--- src/rtl/regfile_pkg.sv ---
// regfile_pkg: shared defaults for the scoreboarded register file.
//   XLEN_DEFAULT   - default data width in bits
//   NREG_DEFAULT   - default register count (power of two, >= 2)
//   ADDR_W_DEFAULT - register address width for the default register count
//   ZERO_REG       - index of the hardwired zero register
package regfile_pkg;

    localparam int unsigned XLEN_DEFAULT   = 32;
    localparam int unsigned NREG_DEFAULT   = 32;
    localparam int unsigned ADDR_W_DEFAULT = $clog2(NREG_DEFAULT);
    localparam int unsigned ZERO_REG       = 0;

endpackage

--- src/rtl/regfile_scoreboard.sv ---
// regfile_scoreboard: one pending bit per register, marking an outstanding write.
// Ports:
//   clk_i              clock, state updates on rising edge
//   reset_i            synchronous active-high reset, clears every pending bit
//   set_i, set_addr_i  issue: mark set_addr_i pending
//   clr_i, clr_addr_i  write-back: clear clr_addr_i
//   rd_addr1_i/2_i     lookup addresses
//   pend1_o/2_o        stored pending bit at each lookup address
// The zero register is never pending. When set and clear hit the same register in
// one cycle, set wins: the newly issued instruction is the outstanding producer.
module regfile_scoreboard
    import regfile_pkg::*;
#(
    parameter  int unsigned NREG   = NREG_DEFAULT,
    localparam int unsigned ADDR_W = $clog2(NREG)
) (
    input  logic              clk_i,
    input  logic              reset_i,
    input  logic              set_i,
    input  logic [ADDR_W-1:0] set_addr_i,
    input  logic              clr_i,
    input  logic [ADDR_W-1:0] clr_addr_i,
    input  logic [ADDR_W-1:0] rd_addr1_i,
    input  logic [ADDR_W-1:0] rd_addr2_i,
    output logic              pend1_o,
    output logic              pend2_o
);

    logic [NREG-1:0] pending_q;
    logic [NREG-1:0] pending_d;

    always_comb begin
        pending_d = pending_q;
        // Clear first so a same-cycle set overrides it.
        if (clr_i && (clr_addr_i != ADDR_W'(ZERO_REG))) begin
            pending_d[clr_addr_i] = 1'b0;
        end
        if (set_i && (set_addr_i != ADDR_W'(ZERO_REG))) begin
            pending_d[set_addr_i] = 1'b1;
        end
        pending_d[ZERO_REG] = 1'b0;
    end

    always_ff @(posedge clk_i) begin
        if (reset_i) begin
            pending_q <= '0;
        end else begin
            pending_q <= pending_d;
        end
    end

    assign pend1_o = pending_q[rd_addr1_i];
    assign pend2_o = pending_q[rd_addr2_i];

endmodule

--- src/rtl/register_file_sb.sv ---
// register_file_sb: NREG x XLEN register file, one write port, two bypassed
// combinational read ports, hardwired zero register, per-register pending scoreboard.
// Ports:
//   clk, reset (sync, active-high)
//   Read_register1/2 -> Read_data1/2, Read_pending1/2   combinational reads
//   RegWrite, Write_register, Write_data                 write-back port
//   Issue, Issue_register                                marks destination pending
// A read of the register being written this cycle returns Write_data with pending 0,
// so decode sees the value it would otherwise have to wait one cycle for.
module register_file_sb
    import regfile_pkg::*;
#(
    parameter  int unsigned XLEN   = XLEN_DEFAULT,
    parameter  int unsigned NREG   = NREG_DEFAULT,
    localparam int unsigned ADDR_W = $clog2(NREG)
) (
    input  logic              clk,
    input  logic              reset,
    input  logic [ADDR_W-1:0] Read_register1,
    input  logic [ADDR_W-1:0] Read_register2,
    output logic [XLEN-1:0]   Read_data1,
    output logic [XLEN-1:0]   Read_data2,
    output logic              Read_pending1,
    output logic              Read_pending2,
    input  logic              RegWrite,
    input  logic [ADDR_W-1:0] Write_register,
    input  logic [XLEN-1:0]   Write_data,
    input  logic              Issue,
    input  logic [ADDR_W-1:0] Issue_register
);

    logic [XLEN-1:0] regs_q [NREG];
    logic            sb_pend1;
    logic            sb_pend2;

    always_ff @(posedge clk) begin
        if (reset) begin
            for (int i = 0; i < int'(NREG); i++) begin
                regs_q[i] <= '0;
            end
        end else if (RegWrite && (Write_register != ADDR_W'(ZERO_REG))) begin
            regs_q[Write_register] <= Write_data;
        end
    end

    regfile_scoreboard #(
        .NREG (NREG)
    ) u_scoreboard (
        .clk_i      (clk),
        .reset_i    (reset),
        .set_i      (Issue),
        .set_addr_i (Issue_register),
        .clr_i      (RegWrite),
        .clr_addr_i (Write_register),
        .rd_addr1_i (Read_register1),
        .rd_addr2_i (Read_register2),
        .pend1_o    (sb_pend1),
        .pend2_o    (sb_pend2)
    );

    function automatic logic [XLEN-1:0] read_data(
        input logic [ADDR_W-1:0] addr,
        input logic [XLEN-1:0]   stored
    );
        if (addr == ADDR_W'(ZERO_REG)) begin
            return '0;
        end else if (RegWrite && (Write_register == addr)) begin
            return Write_data;
        end
        return stored;
    endfunction

    // Pending is masked while the producing write is being bypassed.
    function automatic logic read_pend(
        input logic [ADDR_W-1:0] addr,
        input logic              stored
    );
        if (addr == ADDR_W'(ZERO_REG)) begin
            return 1'b0;
        end else if (RegWrite && (Write_register == addr)) begin
            return 1'b0;
        end
        return stored;
    endfunction

    always_comb begin
        Read_data1    = read_data(Read_register1, regs_q[Read_register1]);
        Read_data2    = read_data(Read_register2, regs_q[Read_register2]);
        Read_pending1 = read_pend(Read_register1, sb_pend1);
        Read_pending2 = read_pend(Read_register2, sb_pend2);
    end

endmodule

--- config.mk ---
export PLATFORM = asap7
export DESIGN_NAME = register_file_sb
export DESIGN_NICKNAME = d
export VERILOG_FILES = /design/src/rtl/regfile_pkg.sv /design/src/rtl/regfile_scoreboard.sv /design/src/rtl/register_file_sb.sv
export SDC_FILE = /design/constraint.sdc
export NUM_CORES = 2
export LEC_CHECK = 0
export BUFFER_PORTS_ARGS = -buffer_cell BUFx2_ASAP7_75t_R
export CORE_MARGIN = 1
export CORE_UTILIZATION = 35
export CORNER = TC
export DETAILED_ROUTE_END_ITERATION = 8
export PLACE_DENSITY = 0.54
export SYNTH_ARGS = -nofsm -noshare
export SYNTH_HDL_FRONTEND = slang
export SYNTH_HIERARCHICAL = 1
export SYNTH_MINIMUM_KEEP_SIZE = 0
export SYNTH_SLANG_ARGS = --single-unit
--- constraint.sdc ---
# times in ps, capacitances in fF
create_clock -name clk -period 751 [get_ports clk]
set_input_delay 75.1 -clock clk [delete_from_list [all_inputs] [get_ports clk]]
set_output_delay 75.1 -clock clk [all_outputs]
set_load 2 [all_outputs]
== Word-level counts from Yosys, hierarchy flattened ==
Memory sizes are Yosys's and may differ from the RTL's.
Index checks and enable logic that the tools add are counted.

* Register bits: 32
* Logic and storage cells: 59
* Output and inout port bits: 66
* Bits in writable memories: 1024
* Input port bits: 56
* Memories: 1

* Reductions and logical operators: 11
* Magnitude comparators: 6
* Muxes and demuxes: 34
* Equality and inequality tests: 2
* Bitwise operators: 3

{| class="wikitable"
|+ Memory list
! name !! depth !! bits a word !! rd ports !! clocked after Yosys merged registers in !! write ports !! RTL line !! text
|-
| regs_q || 32 || 32 || 2 || 0 || 32 || register_file_sb.sv:32 || <nowiki>logic [XLEN-1:0] regs_q [NREG];</nowiki>
|}

{| class="wikitable"
|+ Operators by type and width
! kind !! number
|-
| $mux W32 || 9
|-
| $and A32 B32 Y32 || 1
|-
| $not A32 Y32 || 1
|-
| $or A32 B32 Y32 || 1
|-
| $reduce_or A32 Y1 || 1
|-
| $lt A5 B6 Y1 const B || 4
|-
| $mux W1 || 20
|-
| $bmux W1 S5 || 2
|-
| $demux W1 S5 || 2
|-
| $eq A5 B5 Y1 || 2
|-
| $ge A5 B1 Y1 const B || 2
|-
| $logic_not A5 Y1 || 2
|-
| $reduce_bool A5 Y1 || 2
|-
| $logic_and A1 B1 Y1 || 6
|-
| $mux W5 || 1
|}

== Logic depth before layout (Yosys ltp) ==
* Word-level depth: 9
* Gate-level depth with buffers: 9
* Gate-level depth less buffers: 6

== By module ==
The synthesis kept the hierarchy.

{| class="wikitable"
|+ By module, submodules not included
! module !! seq. area each (µm²) !! cells an instance !! instances !! area each (µm²)
|-
| register_file_sb || 289.267 || 7245 || 1 || 883.533
|-
| regfile_scoreboard || 9.040 || 286 || 1 || 31.872
|}

== Least setup slack after synthesis ==
Ideal clock, no wire load.

* Path kind: input to output
* Start point: input port Read_register1[0]
* End point: output port Read_data1[2]
* Buffers on the path: 4
* Arrival time: 303.7 ps
* Setup slack: 372.2 ps
* Data required time: 675.9 ps
* Cell stages on the path: 8
* Path through: BUFx6f > BUFx6f > BUFx3 > BUFx2 > OA211x2 > OA21x2 > OR4x1 > AO32x1

* Word-level cells in the longest chain between the ends: 5
* Elaborated cells between the ends (all ways): 8
* Those cells by class: eq/ne (1); mux (4); reduce/logical (2); memory (1)

{| class="wikitable"
|+ RTL lines
! what !! RTL line !! text
|-
| from (decl) || register_file_sb.sv:19 || <nowiki>input logic [ADDR_W-1:0] Read_register1,</nowiki>
|-
| branches (longest 4 deep; another with $mem_v2 Z32 W32) || -- ||
|-
| $mux W32 * || register_file_sb.sv:70 || <nowiki>return stored;</nowiki>
|-
| to (decl) || register_file_sb.sv:21 || <nowiki>output logic [XLEN-1:0] Read_data1,</nowiki>
|}

Every way passes the cells marked *.

== Worst setup path in the final report ==
* Start point: input port Read_register1[1]
* End point: output port Read_data1[26]

The elaborated chain is that of the path after synthesis.

==> out/metrics.yaml <==
synthesis:
  syn_inst: 7531
  synthTopCellsByArea: "DFFHQNx1 33%, OA21x2 13%, OAI21x1 10%"
  async_flop_share_pct: 0
  seq_area_frac_synth_pct: 32.6
  synth_top_cell_by_area: "DFFHQNx1"
  netlist_area_um2: 915
  yosysWarnings: 33
  ys_types: 35
  ys_ff_latch: 1023
  syn-num-nets: 7587
  syn_avg_cell_area_um2: 0.122
  yosys_most_used_dff: "DFFHQNx1"
  yosys.area.top_type_share_pct: 32.6
die:
  start_util_pct: 35.1
  fp.dieH_um: 53.1
  die_x_um: 53.1
  core_area_um2: 2610
  die_area_um2: 2820
  row_count: 189
  ioPinCount: 122
clocking:
  ctsResizeCount: 0
  cts.path.max_buffers: 3
  post-cts-setup-buffers: 0
  root_buffer: "BUFx16f"
  cts_sinks: 1023
  clk_pin_slew_ps: 17
  cts_max_level: 2
  cts_hold_buf: 0
  worstSkewPairLatency_ps: 104
  cts_tree: "done"
  cts_made_buffers: 58
sta:
  slew-limit-headroom_pct: -3.18
  setup_tns_ps: 0
  fin_crit_sh_pct: 89.8
  fmax_ghz: 1.48
  drv_slew: 56
  fin_ws_ps: 76.9
  hold_viol_final: 0
  fin_hold_ws_ps: 18.2
  grt_setup_unrepaired: "no"
  finalClockSkew_ps: 0
  tightestPinTransition_ps: 330
  min_period_ps: 674
  setup_violations: 0
worst_setup_path:
  reg2reg_depth: 3
  required_ps: 676
  r2r-end: "regs_q[31][19]"
  critPathCaptureType: "output port"
  reg2reg_from: "regs_q[31][19]"
  startpoint: "Read_register1[1]"
  crit_type: "primary input to output port"
  arrival_ps: 599
  cp_max_fo: 98
  timing.reg2reg.setup_slack_ps: 609
  cp-start-kind: "primary input"
grt:
  grt_pass1_vias: 61300
  grt-ovfl-total: 0
  grt_pass1_wl_um: 43700
  gr-usage-all-layers_pct: 13.0
  grt_max_degree: 152
layout:
  fin_nets: 7103
  multi_input_area_um2: 525
  register_area_um2: 298
  antenna_cells: 0
  drive_gt1_share_pct: 36.5
  syn_to_final_growth_pct: 1.77
  fillers: 12200
  stdcell_count: 7665
worst_hold_path:
  hold_path.class: "primary input to flip-flop"
  hp-start: "Issue_register[3]"
  min_path_cells: 4
  min_to: "u_scoreboard/pending_q[3]"
pwr:
  power_mw: 3.90
  p_leak_nw: 914
  ir_drop_v: 0.00257
  power_density_nw_per_um2: 4190
placed_design:
  place_hpwl_um: 19100
  io_buffers: 121
  gp_congestion: 0.595
  pre_cts_ws_ps: 139
  dp_cells: 7556
route:
  viasPerCell: 9.83
  wl_m2_um: 11700
  wl_m3_um: 15700
  routed_wl_um: 32100
  wl_per_cell_um: 4.19
  drc: 0
  drtIter0Drc: 1945
  first_pass_iters: 5
  dr_total_vias: 75400
  ant_nets: 0
  wl_m4_um: 3920
outcome:
  status: "finished with violations"
  violations: "slew limit"
run:
  cap_violations: 0
per-stage QoR:
stage                     instance area, um^2  utilization, %
after floorplan                           915               -
after global placement                    897            34.4
after detailed placement                  897            34.4
after CTS                                 932            35.7
after global routing                      932            35.7
final                                     932            35.7
worst max-delay path by stage:
| stage | depth (start not counted) | to |
|---|---|---|
| 3_3_place_gp | 8 | Read_data2[8] |
| 3_5_place_dp | 8 | Read_data2[8] |
| 5_1_grt | 8 | Read_data2[8] |
| 2_1_floorplan | 8 | Read_data1[2] |
| 6_report | 7 | Read_data1[26] |
| 4_1_cts | 8 | Read_data2[8] |
area by class of cell:
type	instances	share of cell area, %
Multi-Input combinational cell	5054	56.3
Sequential cell	1023	32.0
Clock buffer	99	3.52
Timing Repair Buffer	308	3.29
Inverter	602	2.86
Tap cell	569	1.78
Clock inverter	10	0.177
sequential cells by signal, indices dropped and copies added (netlist names):
name / count
u_scoreboard/pending_q: 31
regs_q: 992
routing by layer:
metal / track usage [%] / part of all wire [%] / vias up
M4: 4.00 / 12 / 588
M2: 29.8 / 36 / 43200
M5: 2.21 / 2.6 / 16
M1: - / - / 25700
M3: 27.0 / 49 / 5841
M6: 0 / 0.022 / 0
M7: 0 / 0 / -
cells in the final DEF (no fill, tap or decap), types with 9 or more instances in the layout:
master       n
NAND2x2     19
AND3x1      84
DFFHQNx1  1023
OA222x2     13
AO32x1     259
AND2x2     263
OAI21x1    815
AOI22x1     63
BUFx10      24
AO21x1     352
AO221x1     43
INVx1      591
BUFx6f      60
BUFx3      118
NAND2x1    807
OR3x1      297
INVx3        9
BUFx2      120
AOI21x1     34
NOR2x1      47
OR4x1       50
OA211x2    684
BUFx24      61
BUFx4f      13
OA21x2    1171
AOI221x1    29
logic make-up (layout without fill, tap and decap cells):
family	count (synthesis)	count (layout)	share of synthesized area, %
xor gates and xnor gates	2	2	0.0350
buffers and inverters	1454	1019	10.1
AOI/OAI and AO/OA	3470	3470	42.0
and+or+nand+nor	1582	1582	15.4
DFF	1023	1023	32.6
worst max-delay path, cell delays in order:
cell,delay (ps)
BUFx8,33
BUFx10,78
OA211x2,88
OA21x2,30
OR4x1,41
AO32x1,55
BUFx2,37
synthesized netlist by cell type, types with 29 or more instances:
| master | count |
|---|---|
| AOI221x1 | 29 |
| OR4x1 | 50 |
| OA21x2 | 1171 |
| DFFHQNx1 | 1023 |
| BUFx2 | 710 |
| INVx1 | 596 |
| AOI21x1 | 34 |
| NOR2x1 | 47 |
| BUFx3 | 113 |
| NAND2x1 | 807 |
| AO221x1 | 43 |
| OR3x1 | 297 |
| OA211x2 | 684 |
| AND2x2 | 263 |
| AO21x1 | 352 |
| OAI21x1 | 815 |
| AOI22x1 | 63 |
| AND3x1 | 84 |
| AO32x1 | 259 |
power breakdown:
group	switching, mW	internal, mW	leakage (nW)
registers	0.0205	1.65	224
logic	0.378	0.249	636
clock network	0.635	0.972	53.7
No activity file was read; power rests on OpenSTA's default activity.
